===== config.mk =====
export PLATFORM = asap7
export DESIGN_NAME = rx_rd_commit_ctrl
export DESIGN_NICKNAME = d
export VERILOG_FILES = /design/src/rtl/rx_rd_commit_ctrl.sv
export SDC_FILE = /design/constraint.sdc
export NUM_CORES = 1
export LEC_CHECK = 0
export BUFFER_PORTS_ARGS = -buffer_cell BUFx3_ASAP7_75t_R
export CAP_MARGIN = 5
export CORE_MARGIN = 1.5
export CORE_UTILIZATION = 63
export CORNER = TC
export CTS_BUF_LIST = BUFx2_ASAP7_75t_R BUFx4_ASAP7_75t_R BUFx8_ASAP7_75t_R
export DETAILED_ROUTE_END_ITERATION = 7
export GPL_TIMING_DRIVEN = 0
export MAX_ROUTING_LAYER = M5
export PLACE_DENSITY = 0.83
export SYNTH_ARGS = -nofsm -noshare
export SYNTH_HDL_FRONTEND = slang
export SYNTH_SLANG_ARGS = --single-unit

===== constraint.sdc =====
# times in ps, capacitances in fF
create_clock -name clk -period 570 [get_ports clk]
set_clock_uncertainty 10 [all_clocks]
set_input_delay 114 -clock clk [delete_from_list [all_inputs] [get_ports clk]]
set_output_delay 114 -clock clk [all_outputs]
set_load 1 [all_outputs]

===== src/rtl/rx_rd_commit_ctrl.sv =====
// rx_rd_commit_ctrl: in-order commit scheduler for the RX buffer read pointer.
// Tags outstanding frame reads, accepts completions in any order, retires them
// in allocation order and pushes batched read-address advances to the
// read-address synchronizer no faster than it can absorb them.
//
// Ports:
//   clk, reset_n          clock, asynchronous active-low reset
//   alloc_req/gnt/tag     tag allocation (grant is combinational, tag = wr ptr)
//   alloc_end_addr        buffer address just past the allocated frame
//   done_valid/done_tag   completion of an outstanding read (any order)
//   flush                 pulse: commit retired advance as soon as allowed
//   commited_rd_address   committed read address toward the synchronizer
//   outstanding           number of occupied table entries
//   proto_err             sticky: completion for an idle or already-done tag
//   commit_cnt, max_wait  commit statistics, only with RX_COMMIT_STATS_EN
//
// Address width is `BF+1 (`BF normally comes from includes.v; a 16-bit
// default is provided when it is not already defined).
// Optional macro: RX_COMMIT_STATS_EN adds commit_cnt and max_wait.

`ifndef BF
`define BF 15
`endif

module rx_rd_commit_ctrl #(
    parameter int TAG_W        = 2,
    parameter int BATCH_THRESH = 64,
    parameter int TIMEOUT      = 255,
    parameter int MIN_GAP      = 8
) (
    input  logic             clk,
    input  logic             reset_n,
    input  logic             alloc_req,
    input  logic [`BF:0]     alloc_end_addr,
    output logic             alloc_gnt,
    output logic [TAG_W-1:0] alloc_tag,
    input  logic             done_valid,
    input  logic [TAG_W-1:0] done_tag,
    input  logic             flush,
    output logic [`BF:0]     commited_rd_address,
    output logic [TAG_W:0]   outstanding,
    output logic             proto_err
`ifdef RX_COMMIT_STATS_EN
    ,
    output logic [31:0]      commit_cnt,
    output logic [15:0]      max_wait
`endif
);

    localparam int AW    = `BF + 1;
    localparam int NT    = 1 << TAG_W;
    localparam int TMR_W = (TIMEOUT > 0) ? $clog2(TIMEOUT + 1) : 1;
    localparam int GAP_W = (MIN_GAP > 1) ? $clog2(MIN_GAP) : 1;

    localparam logic [TAG_W:0]   CNT_FULL = (TAG_W + 1)'(NT);
    localparam logic [TAG_W:0]   CNT_ONE  = (TAG_W + 1)'(1);
    localparam logic [TAG_W-1:0] PTR_ONE  = TAG_W'(1);
    localparam logic [TMR_W-1:0] TMR_MAX  = TMR_W'(TIMEOUT);
    localparam logic [TMR_W-1:0] TMR_ONE  = TMR_W'(1);
    localparam logic [GAP_W-1:0] GAP_LAST = GAP_W'(MIN_GAP - 1);
    localparam logic [GAP_W-1:0] GAP_ONE  = GAP_W'(1);
    localparam logic [AW-1:0]    THRESH   = AW'(BATCH_THRESH);

    typedef enum logic {
        IDLE,
        GAP
    } state_t;

    // Tag table and pointers
    logic [NT-1:0]    ent_valid;
    logic [NT-1:0]    ent_done;
    logic [AW-1:0]    ent_addr [NT];
    logic [TAG_W-1:0] wr_ptr;
    logic [TAG_W-1:0] rd_ptr;
    logic [TAG_W:0]   count;
    logic [AW-1:0]    staged_addr;
    logic             err_q;

    logic full;
    logic done_ok;
    logic retire;

    // Commit scheduler
    state_t           state;
    state_t           state_nx;
    logic [TMR_W-1:0] timer;
    logic [TMR_W-1:0] timer_nx;
    logic [GAP_W-1:0] gap;
    logic [GAP_W-1:0] gap_nx;
    logic             flush_pending;
    logic             fp_nx;
    logic [AW-1:0]    commit_q;
    logic [AW-1:0]    commit_nx;
    logic [AW-1:0]    diff;
    logic             diff_nz;
    logic             fire;

    assign full      = (count == CNT_FULL);
    assign alloc_gnt = alloc_req & ~full;
    assign alloc_tag = wr_ptr;

    // A completion is accepted only for a live entry not yet marked done.
    assign done_ok = done_valid & ent_valid[done_tag] & ~ent_done[done_tag];

    // Retire looks at registered state only, so a completion for the head
    // entry shows up in staged_addr one cycle later.
    assign retire = ent_valid[rd_ptr] & ent_done[rd_ptr];

    assign outstanding         = count;
    assign proto_err           = err_q;
    assign commited_rd_address = commit_q;

    always_ff @(posedge clk or negedge reset_n) begin
        if (!reset_n) begin
            ent_valid   <= '0;
            ent_done    <= '0;
            for (int i = 0; i < NT; i++) begin
                ent_addr[i] <= '0;
            end
            wr_ptr      <= '0;
            rd_ptr      <= '0;
            count       <= '0;
            staged_addr <= '0;
            err_q       <= 1'b0;
        end else begin
            // Alloc slot is never the retiring slot: that would need full.
            if (alloc_gnt) begin
                ent_valid[wr_ptr] <= 1'b1;
                ent_done[wr_ptr]  <= 1'b0;
                ent_addr[wr_ptr]  <= alloc_end_addr;
                wr_ptr            <= wr_ptr + PTR_ONE;
            end
            if (done_ok) begin
                ent_done[done_tag] <= 1'b1;
            end
            if (done_valid && !done_ok) begin
                err_q <= 1'b1;
            end
            if (retire) begin
                ent_valid[rd_ptr] <= 1'b0;
                ent_done[rd_ptr]  <= 1'b0;
                staged_addr       <= ent_addr[rd_ptr];
                rd_ptr            <= rd_ptr + PTR_ONE;
            end
            unique case ({alloc_gnt, retire})
                2'b10:   count <= count + CNT_ONE;
                2'b01:   count <= count - CNT_ONE;
                default: count <= count;
            endcase
        end
    end

    // Modular distance; the buffer address wraps.
    assign diff    = staged_addr - commit_q;
    assign diff_nz = |diff;
    assign fire    = (state == IDLE) & diff_nz &
                     ((diff >= THRESH) | (timer == TMR_MAX) | flush_pending);

    always_comb begin
        state_nx  = state;
        timer_nx  = timer;
        gap_nx    = gap;
        fp_nx     = flush_pending | flush;
        commit_nx = commit_q;
        unique case (state)
            IDLE: begin
                if (fire) begin
                    commit_nx = staged_addr;
                    timer_nx  = '0;
                    gap_nx    = '0;
                    fp_nx     = 1'b0;
                    state_nx  = GAP;
                end else if (diff_nz) begin
                    if (timer != TMR_MAX) begin
                        timer_nx = timer + TMR_ONE;
                    end
                end else begin
                    // Nothing to commit: a pending flush has nothing to do.
                    timer_nx = '0;
                    fp_nx    = 1'b0;
                end
            end
            GAP: begin
                timer_nx = '0;
                gap_nx   = gap + GAP_ONE;
                if (gap == GAP_LAST) begin
                    state_nx = IDLE;
                end
            end
            default: begin
                state_nx = IDLE;
            end
        endcase
    end

    always_ff @(posedge clk or negedge reset_n) begin
        if (!reset_n) begin
            state         <= IDLE;
            timer         <= '0;
            gap           <= '0;
            flush_pending <= 1'b0;
            commit_q      <= '0;
        end else begin
            state         <= state_nx;
            timer         <= timer_nx;
            gap           <= gap_nx;
            flush_pending <= fp_nx;
            commit_q      <= commit_nx;
        end
    end

`ifdef RX_COMMIT_STATS_EN
    logic [31:0] timer_w;
    logic [15:0] wait_sat;

    assign timer_w  = 32'(timer);
    assign wait_sat = (timer_w > 32'h0000_FFFF) ? 16'hFFFF : timer_w[15:0];

    always_ff @(posedge clk or negedge reset_n) begin
        if (!reset_n) begin
            commit_cnt <= '0;
            max_wait   <= '0;
        end else if (fire) begin
            commit_cnt <= commit_cnt + 32'd1;
            if (wait_sat > max_wait) begin
                max_wait <= wait_sat;
            end
        end
    end
`endif

endmodule


==> results of run 1 <==
[per-stage QoR]
| stage | hold WS, ps | setup slack [ps] | instance area (µm²) | std cells |
|---|---|---|---|---|
| after floorplan | 50.33 | 147.5 | 111.6 | 856 |
| after global placement | 53.80 | 126.1 | 118.2 | 995 |
| after detailed placement | 53.63 | 120.6 | 119.0 | 997 |
| after CTS | 34.69 | 112.0 | 123.4 | 1029 |
| after global routing | 31.50 | 98.37 | 123.4 | 1029 |
| final | 33.40 | 109.2 | 123.4 | 1029 |
[synth_stat cells, types with 3 or more instances]
cell type	number	area share
AND2x2	24	0.020
AO21x1	81	0.067
OA21x2	42	0.040
AO32x1	7	0.0077
OA211x2	39	0.043
AO211x2	18	0.040
AO22x1	8	0.0099
NOR2x1	67	0.055
INVx1	84	0.035
DFFASRHQNx1	125	0.45
AND3x1	12	0.0099
AND3x2	5	0.0048
OAI21x1	9	0.0099
NAND2x1	64	0.053
XNOR2x2	21	0.032
BUFx2	32	0.022
XOR2x2	9	0.014
AOI21x1	10	0.011
AOI211x1	3	0.0049
OR3x1	36	0.030
AOI221x1	3	0.0058
AO31x2	3	0.0066
OR2x2	3	0.0025
INVx2	4	0.0022
[routing by layer]
layer,track usage,part of all wire
M6,-,0
M3,0.2245,0.54
M4,0.02546,0.12
M5,0.02384,0.023
M2,0.2242,0.32
M7,-,0
[worst max-delay path by stage]
stage                              end  slack (ps)
2_1_floorplan                 timer[2]         147
3_5_place_dp   commited_rd_address[12]         121
5_1_grt         commited_rd_address[6]          98
3_3_place_gp   commited_rd_address[11]         126
4_1_cts         commited_rd_address[8]         112
6_report       commited_rd_address[14]         109
[registers in the layout, indices dropped and copies added (netlist names)]
signal and flops:
ent_done 4, proto_err 1, commited_rd_address 16, outstanding 3, ent_valid 4, alloc_tag 2
ent_addr 64, state 1, flush_pending 1, gap 3, staged_addr 16, timer 8
rd_ptr 2
[final cells by class]
class                   count  share of cell area
clock buffers              20             0.02693
repair buffers             47             0.03816
clock inverters            12            0.008742
well taps                  94             0.02221
multi-input cells         482              0.4214
inverters                  88             0.03166
tie cells                 125             0.04430
flip-flops and latches    125              0.3839
plain buffers              36             0.02268
[critical path, stage by stage (launching register included)]
cell and delay (ps):
DFFASRHQNx1 85, XOR2x1 39, OR3x1 37, AOI21x1 16, OA21x2 31, AOI211x1 21
XOR2x2 37, AND5x1 38, BUFx3 31, BUFx4f 35, AO211x2 33, OA21x2 21
[kinds of logic (layout without fill, tap and decap cells)]
family / after synthesis / count (layout) / synth area share
buf+inv: 124 / 203 / 0.06319
compound gates: 229 / 229 / 0.2532
fa+ha+maj: 1 / 1 / 0.001236
simple gates: 219 / 219 / 0.1853
xor+xnor: 33 / 33 / 0.05027
flops: 125 / 125 / 0.4464
other cells: 1 / 125 / 0.0004121
[power breakdown]
part	internal [mW]	total, mW	switching, mW
sequential	0.431	0.543	0.112
combinational	0.512	1.01	0.500
clock	0.121	0.233	0.111
==> key figures, run 1 <==
Status
  • Status: finished clean

Drt
  • Detail Route Antenna Nets: 0
  • WL M2: 700 µm
  • Initial drt markers: 139
  • Wirelength per Cell: 2.104 µm
  • WL M4: 250 µm
  • DR DRC count: 0
  • Vias/cell: 7.255
  • M3 Routed Length: 1.164 mm
  • Final WL: 2.165 mm
  • Routed vias: 7465
  • First-pass detailed-route iteration total: 4

CTS
  • Worst-Skew Late Latency: 79 ps
  • Worst-path clk slew: 17 ps
  • Maximum root-to-sink buffer count: 2
  • TritonCTS Buffers: 17
  • CTS H-tree lvls: 4
  • Root Buffer: BUFx4
  • CTS tree: done
  • Hold_buf cts: 0
  • Setup Fix Bufs, Post-CTS: 0
  • PostCTS Resize Cnt: 0
  • Clk sinks: 125

Die
  • Initial Util: 0.6454
  • Die width: 15.98 µm
  • Die Ht: 15.98 µm
  • Die footprint: 255.3 µm²
  • Row Count: 47
  • Top-level port count: 46
  • Core Area: 164.5 µm²

Synth
  • #FFs+latches synth: 125
  • Syn Inst Count: 732
  • Post-synthesis sequential area ratio: 0.4464
  • Most used DFF post-synth: DFFASRHQNx1
  • Netlist cell types: 41
  • Synthesis Warnings: 1
  • Synthesized area: 106.1 µm²
  • Mean cell area of the mapped netlist: 0.1450 µm²
  • Post-synth ARST share: 1.000

Power
  • Leakage power: 80.84 nW
  • Power Total: 1.787 mW
  • Max VDD drop: 3.778 mV
  • Pwr/cell area: 14480 mW/mm²

Worst setup path
  • CP Capture Type: register
  • Reg-to-reg startpoint: commited_rd_address[3]
  • Reg2Reg Capture Point: commited_rd_address[14]
  • Critical Path AT: 510 ps
  • Critical-path maximum fanout: 10
  • Reg2Reg Setup Slack: 109 ps
  • Crit path launch: commited_rd_address[3]
  • WS Path Type: reg -> reg
  • WP data required: 619 ps
  • Startpoint types: register
  • Reg2reg path depth: 11

STA
  • Slew Limit Fails: 0
  • Setup TNS: 0 ps
  • Max frequency: 2170 MHz
  • Relative slew slack: 0.7108
  • Final Hold Fails: 0
  • Worst slew pin tran: 92.55 ps
  • RSZ-0062 raised after global routing: no
  • Final setup vio count: 0
  • Tcrit/Tclk final: 0.8084
  • Min Tclk post-route: 460.8 ps

Final layout
  • # diodes: 0
  • FF+latch area: 47.39 µm²
  • Fraction of layout cells with a size suffix above 1: 0.3102
  • Fin util: 0.7504
  • Fillers: 801
  • Final nets: 945
  • Area grow syn2layout: 16.28%
  • Commonest cells after routing, fill and taps aside: DFFASRHQNx1, TIEHIx1, INVx1
  • Multi-input logic area: 52.01 µm²

Placed design
  • Final Wtd Congestion: 0.6494
  • Port bufs: 45
  • DP Wirelength: 1.574 mm

Global routing
  • Vias in the first global route: 7005
  • Largest net degree at the start of global routing: 60
  • First-pass GRT wire length: 3.454 mm
  • Global route overflow: 0
  • Gr usage total: 0.1338

Job
  • Max-Cap Viols: 0

Hold path
  • Hold crit path type: in -> async
Note: power is estimated with default switching activity, not from simulation.
==> run 2, diff against run 1 <==
Settings changed: CORE_UTILIZATION 63 to 57, PLACE_DENSITY 0.83 to 0.79.
Clock period 570 ps to 390 ps, I/O delays scaled along.
==> run 2 against run 1 <==
  * The flow now finishes with violations (negative setup slack)
  * Wire length down 3.6%
  * Hold slack worse by 24 ps
  * Combinational power up 55%
  * Largest cell class unchanged
==> key figures, run 2 (synthesized netlist as in run 1, its figures left out) <==
Worst setup path
  • Critical-path maximum fanout: 7 (was 10)
  • WS Path Type: reg -> reg (unchanged)
  • Max incr delay on CP: 75 ps (was 85 ps)
  • Critical Path AT: 470 ps (was 510 ps)
  • WP data required: 438 ps (was 619 ps)
  • Reg2Reg Setup Slack: -32 ps (was 109 ps)
  • Crit-path cells: XOR2x1 -> AO211x2 -> AO31x2 -> AO21x2 -> BUFx3 -> AOI21x1 -> AOI221x1 -> AND5x2 -> AND4x2 -> AND3x2 (was XOR2x1 -> OR3x1 -> AOI21x1 -> OA21x2 -> AOI211x1 -> XOR2x2 -> AND5x1 -> BUFx3 -> BUFx4f -> AO211x2 -> OA21x2)
  • Startpoint types: register (unchanged)
  • CP Capture Type: register (unchanged)
  • Slowest CP cell: DFFASRHQNx1 (unchanged)

Placed design
  • DP Wirelength: 1.496 mm (was 1.574 mm)
  • Final Wtd Congestion: 0.6437 (was 0.6494)
  • DP Worst Slack: -57.32 ps (was 120.6 ps)
  • Port bufs: 45 (unchanged)
  • Cells after DPL: 1003 (was 997)

STA
  • Relative slew slack: 0.7475 (was 0.7108)
  • Final setup vio count: 29 (was 0)
  • Tcrit/Tclk final: 1.081 (was 0.8084)
  • Min Tclk post-route: 421.7 ps (was 460.8 ps)
  • Setup TNS: -738.3 ps (was 0 ps)
  • RSZ-0062 raised after global routing: yes (was no)
  • Max frequency: 2371 MHz (was 2170 MHz)
  • Fin worst setup slack: -31.74 ps (was 109.2 ps)
  • Slew Limit Fails: 0 (unchanged)
  • Final Hold Fails: 0 (unchanged)
  • WHS: 9.827 ps (was 33.40 ps)
  • Worst slew pin tran: 80.79 ps (was 92.55 ps)

Drt
  • WL M4: 233 µm (was 250 µm)
  • WL M2: 702 µm (was 700 µm)
  • Routed vias: 7359 (was 7465)
  • Initial drt markers: 133 (was 139)
  • Wirelength per Cell: 1.970 µm (was 2.104 µm)
  • First-pass detailed-route iteration total: 4 (unchanged)
  • M3 Routed Length: 1.099 mm (was 1.164 mm)
  • Vias/cell: 6.949 (was 7.255)
  • Detail Route Antenna Nets: 0 (unchanged)
  • Final WL: 2.086 mm (was 2.165 mm)
  • DR DRC count: 0 (unchanged)

Hold path
  • Hold crit path type: in -> async (unchanged)

CTS
  • Clk sinks: 125 (unchanged)
  • Worst-path clk slew: 17 ps (about the same)
  • Root Buffer: BUFx4 (unchanged)
  • Worst-Skew Late Latency: 79 ps (about the same)
  • CTS H-tree lvls: 4 (unchanged)
  • CTS tree: done (unchanged)
  • TritonCTS Buffers: 17 (unchanged)
  • Maximum root-to-sink buffer count: 2 (unchanged)

Die
  • Die width: 16.65 µm (was 15.98 µm)
  • Core Area: 183.7 µm² (was 164.5 µm²)
  • Top-level port count: 46 (unchanged)
  • Die Ht: 16.65 µm (was 15.98 µm)
  • Initial Util: 0.5778 (was 0.6454)
  • Row Count: 50 (was 47)
  • Die footprint: 277.1 µm² (was 255.3 µm²)

Final layout
  • Area grow syn2layout: 19.20% (was 16.28%)
  • Non-Filler Instances: 1059 (was 1029)
  • Commonest cells after routing, fill and taps aside: DFFASRHQNx1, TIEHIx1, AO21x1 (was DFFASRHQNx1, TIEHIx1, INVx1)
  • # diodes: 0 (unchanged)
  • Largest Register: ent_addr (unchanged)
  • Fraction of layout cells with a size suffix above 1: 0.3337 (was 0.3102)
  • Max reg flops: 64 (unchanged)
  • Final nets: 969 (was 945)

Status
  • Status: finished, violations left (was finished clean)
  • Failing checks: negative setup slack

Global routing
  • First-pass GRT wire length: 3.283 mm (was 3.454 mm)
  • Vias in the first global route: 6619 (was 7005)
  • Gr usage total: 0.1189 (was 0.1338)
  • Largest net degree at the start of global routing: 56 (was 60)
  • Global route overflow: 0 (unchanged)

Power
  • Max VDD drop: 6.507 mV (was 3.778 mV)
  • Leakage power: 85.22 nW (was 80.84 nW)
  • Pwr/cell area: 21180 mW/mm² (was 14480 mW/mm²)

Job
  • Max-Cap Viols: 0 (unchanged)
## run 2: cell count changes in the layout (fill, tap and decap cells not counted), moves of 2 or more
cell	before	now
BUFx3	45	63
BUFx6f	1	5
INVx1	84	79
INVx2	4	14
INVx3	5	2
INVx6	2	0
## run 2: critical path: cells and delay by family, from the launching register on
family / cells / cell delay (ps)
compound gates: 5 / 116
flops: 1 / 75
buf+inv: 1 / 23
xor+xnor: 1 / 36
simple gates: 3 / 139
## run 2: metrics by stage
step	util	total power, mW	cell area [µm²]
floorplan	-	2.045	111.6
CTS	0.6810	2.633	125.1
finish	0.6887	2.680	126.5
global placement	0.6449	2.247	118.5
global route	0.6887	2.781	126.5
detailed placement	0.6498	2.262	119.4
## run 2: repair_timing
action | 4_1_cts | 5_1_grt
setup buffers | 8 | 13
pin swaps | 11 | 11
endpoints found under the setup margin | 29 | 29
endpoints found under the hold margin | 19 | 0
gates cloned | 2 | 0
gates resized for setup | 9 | 6
hold buffers | 1 | 0
## run 2: per-layer routing
metal | global-route usage | share of wire
M7 | - | 0
M6 | - | 0
M5 | 0.02020 | 0.024
M4 | 0.02247 | 0.11
M3 | 0.1953 | 0.53
M2 | 0.2053 | 0.34
## run 2: worst paths after layout
check,to,cells past startpoint,start
max,timer[6],10,staged_addr[3]
min,commited_rd_address[13],2,reset_n
max reg2reg,timer[6],10,staged_addr[3]
min reg2reg,ent_valid[0],1,ent_valid[0]
max in group asynchronous,ent_addr[6],4,reset_n
min in group clk,proto_err,2,done_valid
## run 2: power breakdown
group          leakage, nW  total, mW  switching (mW)  internal [mW]
clock network         5.45      0.324           0.158          0.166
registers             22.0      0.784           0.154          0.630
logic                 57.7       1.57           0.749          0.822
## run 2: final cells by class
cell class | count | area [µm²]
Buffer | 36 | 3.033
Clock buffer | 18 | 3.076
Clock inverter | 14 | 1.341
Fill cell | 998 | 57.18
Inverter | 88 | 3.980
Multi-Input combinational cell | 483 | 52.36
Sequential cell | 125 | 47.39
Tap cell | 100 | 2.916
Tie cell | 125 | 5.468
Timing Repair Buffer | 70 | 6.969
==> run 3, diff against run 2 <==
Settings changed: REMOVE_ABC_BUFFERS from default to 1.
==> run 3 against run 2 <==
  * The run still ends with negative setup slack unresolved
  * Total power shrank 1.1%
  * Cell count shrank 2.6%
  * Register-to-register slack got worse by 9 ps
  * Die area did not move
  * Count of clock-buffer cells in the layout grew 5
  * Sequential cell count stayed put
  * Via count decreased by 1.4%
  * Clock power rose by 2%
==> key figures, run 3 (synthesized netlist as in run 1, its figures left out) <==
Status
  • Status: finished, violations left (unchanged)
  • Failing checks: negative setup slack (unchanged)

Worst setup path
  • Crit. path cell count: 12 (was 10)
  • Reg2Reg Setup Slack: -41 ps (was -32 ps)
  • Max incr delay on CP: 75 ps (about the same)
  • Startpoint types: register (unchanged)
  • Critical Path AT: 479 ps (was 470 ps)
  • Crit path launch: commited_rd_address[4] (was staged_addr[3])
  • Reg2reg path depth: 12 (was 10)
  • Buf+Inv Stages, Crit Path: 3 (was 1)
  • CP Capture Type: register (unchanged)
  • Slowest CP cell: DFFASRHQNx1 (unchanged)
  • Reg2Reg Capture Point: commited_rd_address[12] (was timer[6])
  • Crit-path cells: XOR2x1 -> AO211x2 -> AO31x2 -> BUFx3 -> AO21x1 -> AND3x1 -> AOI221x1 -> AND5x2 -> BUFx6f -> AOI21x1 -> BUFx6f -> OA21x2 (was XOR2x1 -> AO211x2 -> AO31x2 -> AO21x2 -> BUFx3 -> AOI21x1 -> AOI221x1 -> AND5x2 -> AND4x2 -> AND3x2)
  • WS Path Type: reg -> reg (unchanged)
  • WP data required: 438 ps (about the same)
  • CP delay by family, top: compound AO/OA/AOI/OAI gates (was simple AND/OR/NAND/NOR gates)
  • Critical-path maximum fanout: 9 (was 7)
  • Reg-to-reg startpoint: commited_rd_address[4] (was staged_addr[3])
  • Worst path most repeated cell: BUFx6f

Die
  • Top-level port count: 46 (unchanged)
  • Die Ht: 16.65 µm (unchanged)
  • Row Count: 50 (unchanged)
  • Die footprint: 277.1 µm² (unchanged)
  • Core Area: 183.7 µm² (unchanged)
  • Die width: 16.65 µm (unchanged)
  • Initial Util: 0.5778 (unchanged)

Power
  • Max VDD drop: 5.912 mV (was 6.507 mV)
  • Leakage power: 84.40 nW (was 85.22 nW)
  • Pwr/cell area: 21160 mW/mm² (was 21180 mW/mm²)

Job
  • Max-Cap Viols: 0 (unchanged)

STA
  • Final setup vio count: 29 (unchanged)
  • Min Tclk post-route: 430.9 ps (was 421.7 ps)
  • Tcrit/Tclk final: 1.105 (was 1.081)
  • Slew Limit Fails: 0 (unchanged)
  • Worst slew pin tran: 201.5 ps (was 80.79 ps)
  • Relative slew slack: 0.3704 (was 0.7475)
  • Fin worst setup slack: -40.86 ps (was -31.74 ps)
  • RSZ-0062 raised after global routing: yes (unchanged)
  • Final Hold Fails: 0 (unchanged)
  • Max frequency: 2321 MHz (was 2371 MHz)

Final layout
  • Commonest cells after routing, fill and taps aside: DFFASRHQNx1, TIEHIx1, INVx1 (was DFFASRHQNx1, TIEHIx1, AO21x1)
  • Area grow syn2layout: 17.97% (was 19.20%)
  • Non-Filler Instances: 1031 (was 1059)
  • Final nets: 941 (was 969)
  • Max reg flops: 64 (unchanged)
  • # diodes: 0 (unchanged)
  • Fin util: 0.6816 (was 0.6887)
  • Final Instance Area: 125.2 µm² (was 126.5 µm²)
  • Fillers: 896 (was 998)
  • Fraction of layout cells with a size suffix above 1: 0.3169 (was 0.3337)
  • Largest Register: ent_addr (unchanged)

Hold path
  • Hold depth: 2
  • Hold crit path type: in -> reg (was in -> async)
  • Hold Crit Start: alloc_end_addr[0]
  • Hold EP: ent_addr[48]

Placed design
  • Cells after DPL: 973 (was 1003)
  • Placed Area: 117.6 µm² (was 119.4 µm²)
  • DP Wirelength: 1.396 mm (was 1.496 mm)
  • Port bufs: 45 (unchanged)
  • Final Wtd Congestion: 0.6932 (was 0.6437)
  • DP Worst Slack: -160.1 ps (was -57.32 ps)

CTS
  • Worst-Skew Late Latency: 79 ps (about the same)
  • Maximum root-to-sink buffer count: 2 (unchanged)
  • Clk sinks: 125 (unchanged)
  • CTS H-tree lvls: 4 (unchanged)
  • TritonCTS Buffers: 17 (unchanged)
  • Root Buffer: BUFx4 (unchanged)
  • Worst-path clk slew: 17 ps (about the same)
  • CTS tree: done (unchanged)

Global routing
  • Vias in the first global route: 6742 (was 6619)
  • Largest net degree at the start of global routing: 56 (unchanged)
  • Gr usage total: 0.1165 (was 0.1189)
  • First-pass GRT wire length: 3.291 mm (was 3.283 mm)
  • Global route overflow: 0 (unchanged)

Drt
  • Final WL: 2.020 mm (was 2.086 mm)
  • DR DRC count: 0 (unchanged)
  • Vias/cell: 7.035 (was 6.949)
  • Routed vias: 7253 (was 7359)
  • Wirelength per Cell: 1.959 µm (was 1.970 µm)
  • Detail Route Antenna Nets: 0 (unchanged)
  • Initial drt markers: 181 (was 133)
  • First-pass detailed-route iteration total: 4 (unchanged)
[run 3: per-stage QoR]
| stage | power, mW | hold slack (ps) | setup TNS (ps) |
|---|---|---|---|
| 2_1_floorplan | 1.997 | 46.84 | -6466 |
| 3_3_place_gp | 2.186 | 53.57 | -10971 |
| 3_5_place_dp | 2.227 | 54.10 | -6267 |
| 4_1_cts | 2.619 | 9.011 | -1125 |
| 5_1_grt | 2.746 | 5.791 | -1328 |
| 6_report | 2.649 | 10.74 | -1068 |
[run 3: timing repair]
| item | 4_1_cts | 5_1_grt |
|---|---|---|
| gates cloned | 1 | 0 |
| endpoints found under the setup margin | 104 | 32 |
| pin swaps | 7 | 2 |
| resized for setup | 13 | 1 |
| setup buffers | 13 | 11 |
| hold buffers | 1 | 0 |
| hold endpoints to repair | 8 | 0 |
[run 3: cell type report]
type | instances | area (µm²) | share of cell area
tie cells | 125 | 5.468 | 0.04367
multi-input cells | 482 | 52.52 | 0.4194
repair buffers | 79 | 8.690 | 0.06940
clock inverters | 9 | 0.7582 | 0.006055
clock buffers | 23 | 3.543 | 0.02830
flip-flops and latches | 125 | 47.39 | 0.3784
inverters | 88 | 3.937 | 0.03144
well taps | 100 | 2.916 | 0.02329
[run 3: worst max path at each step]
stage	to	slack, ps
after CTS	commited_rd_address[12]	-43
after detailed placement	commited_rd_address[10]	-160
after global routing	commited_rd_address[12]	-51
final	commited_rd_address[12]	-41
after global placement	outstanding[2]	-267
after floorplan	outstanding[2]	-189
[run 3: power breakdown]
part	switching, mW	leakage (nW)	internal [mW]
logic	0.735	56.8	0.795
clock network	0.150	5.56	0.180
registers	0.159	22.0	0.630
[run 3: metal layers]
layer  vias up  global-route usage  wire length [µm]
M1        2722                   -                 -
M2        4002              0.1994               728
M4          62             0.02261               190
M7           -                   -                 0
M6           0                   -                 0
M5           0             0.02525                60
M3         467              0.1883              1042
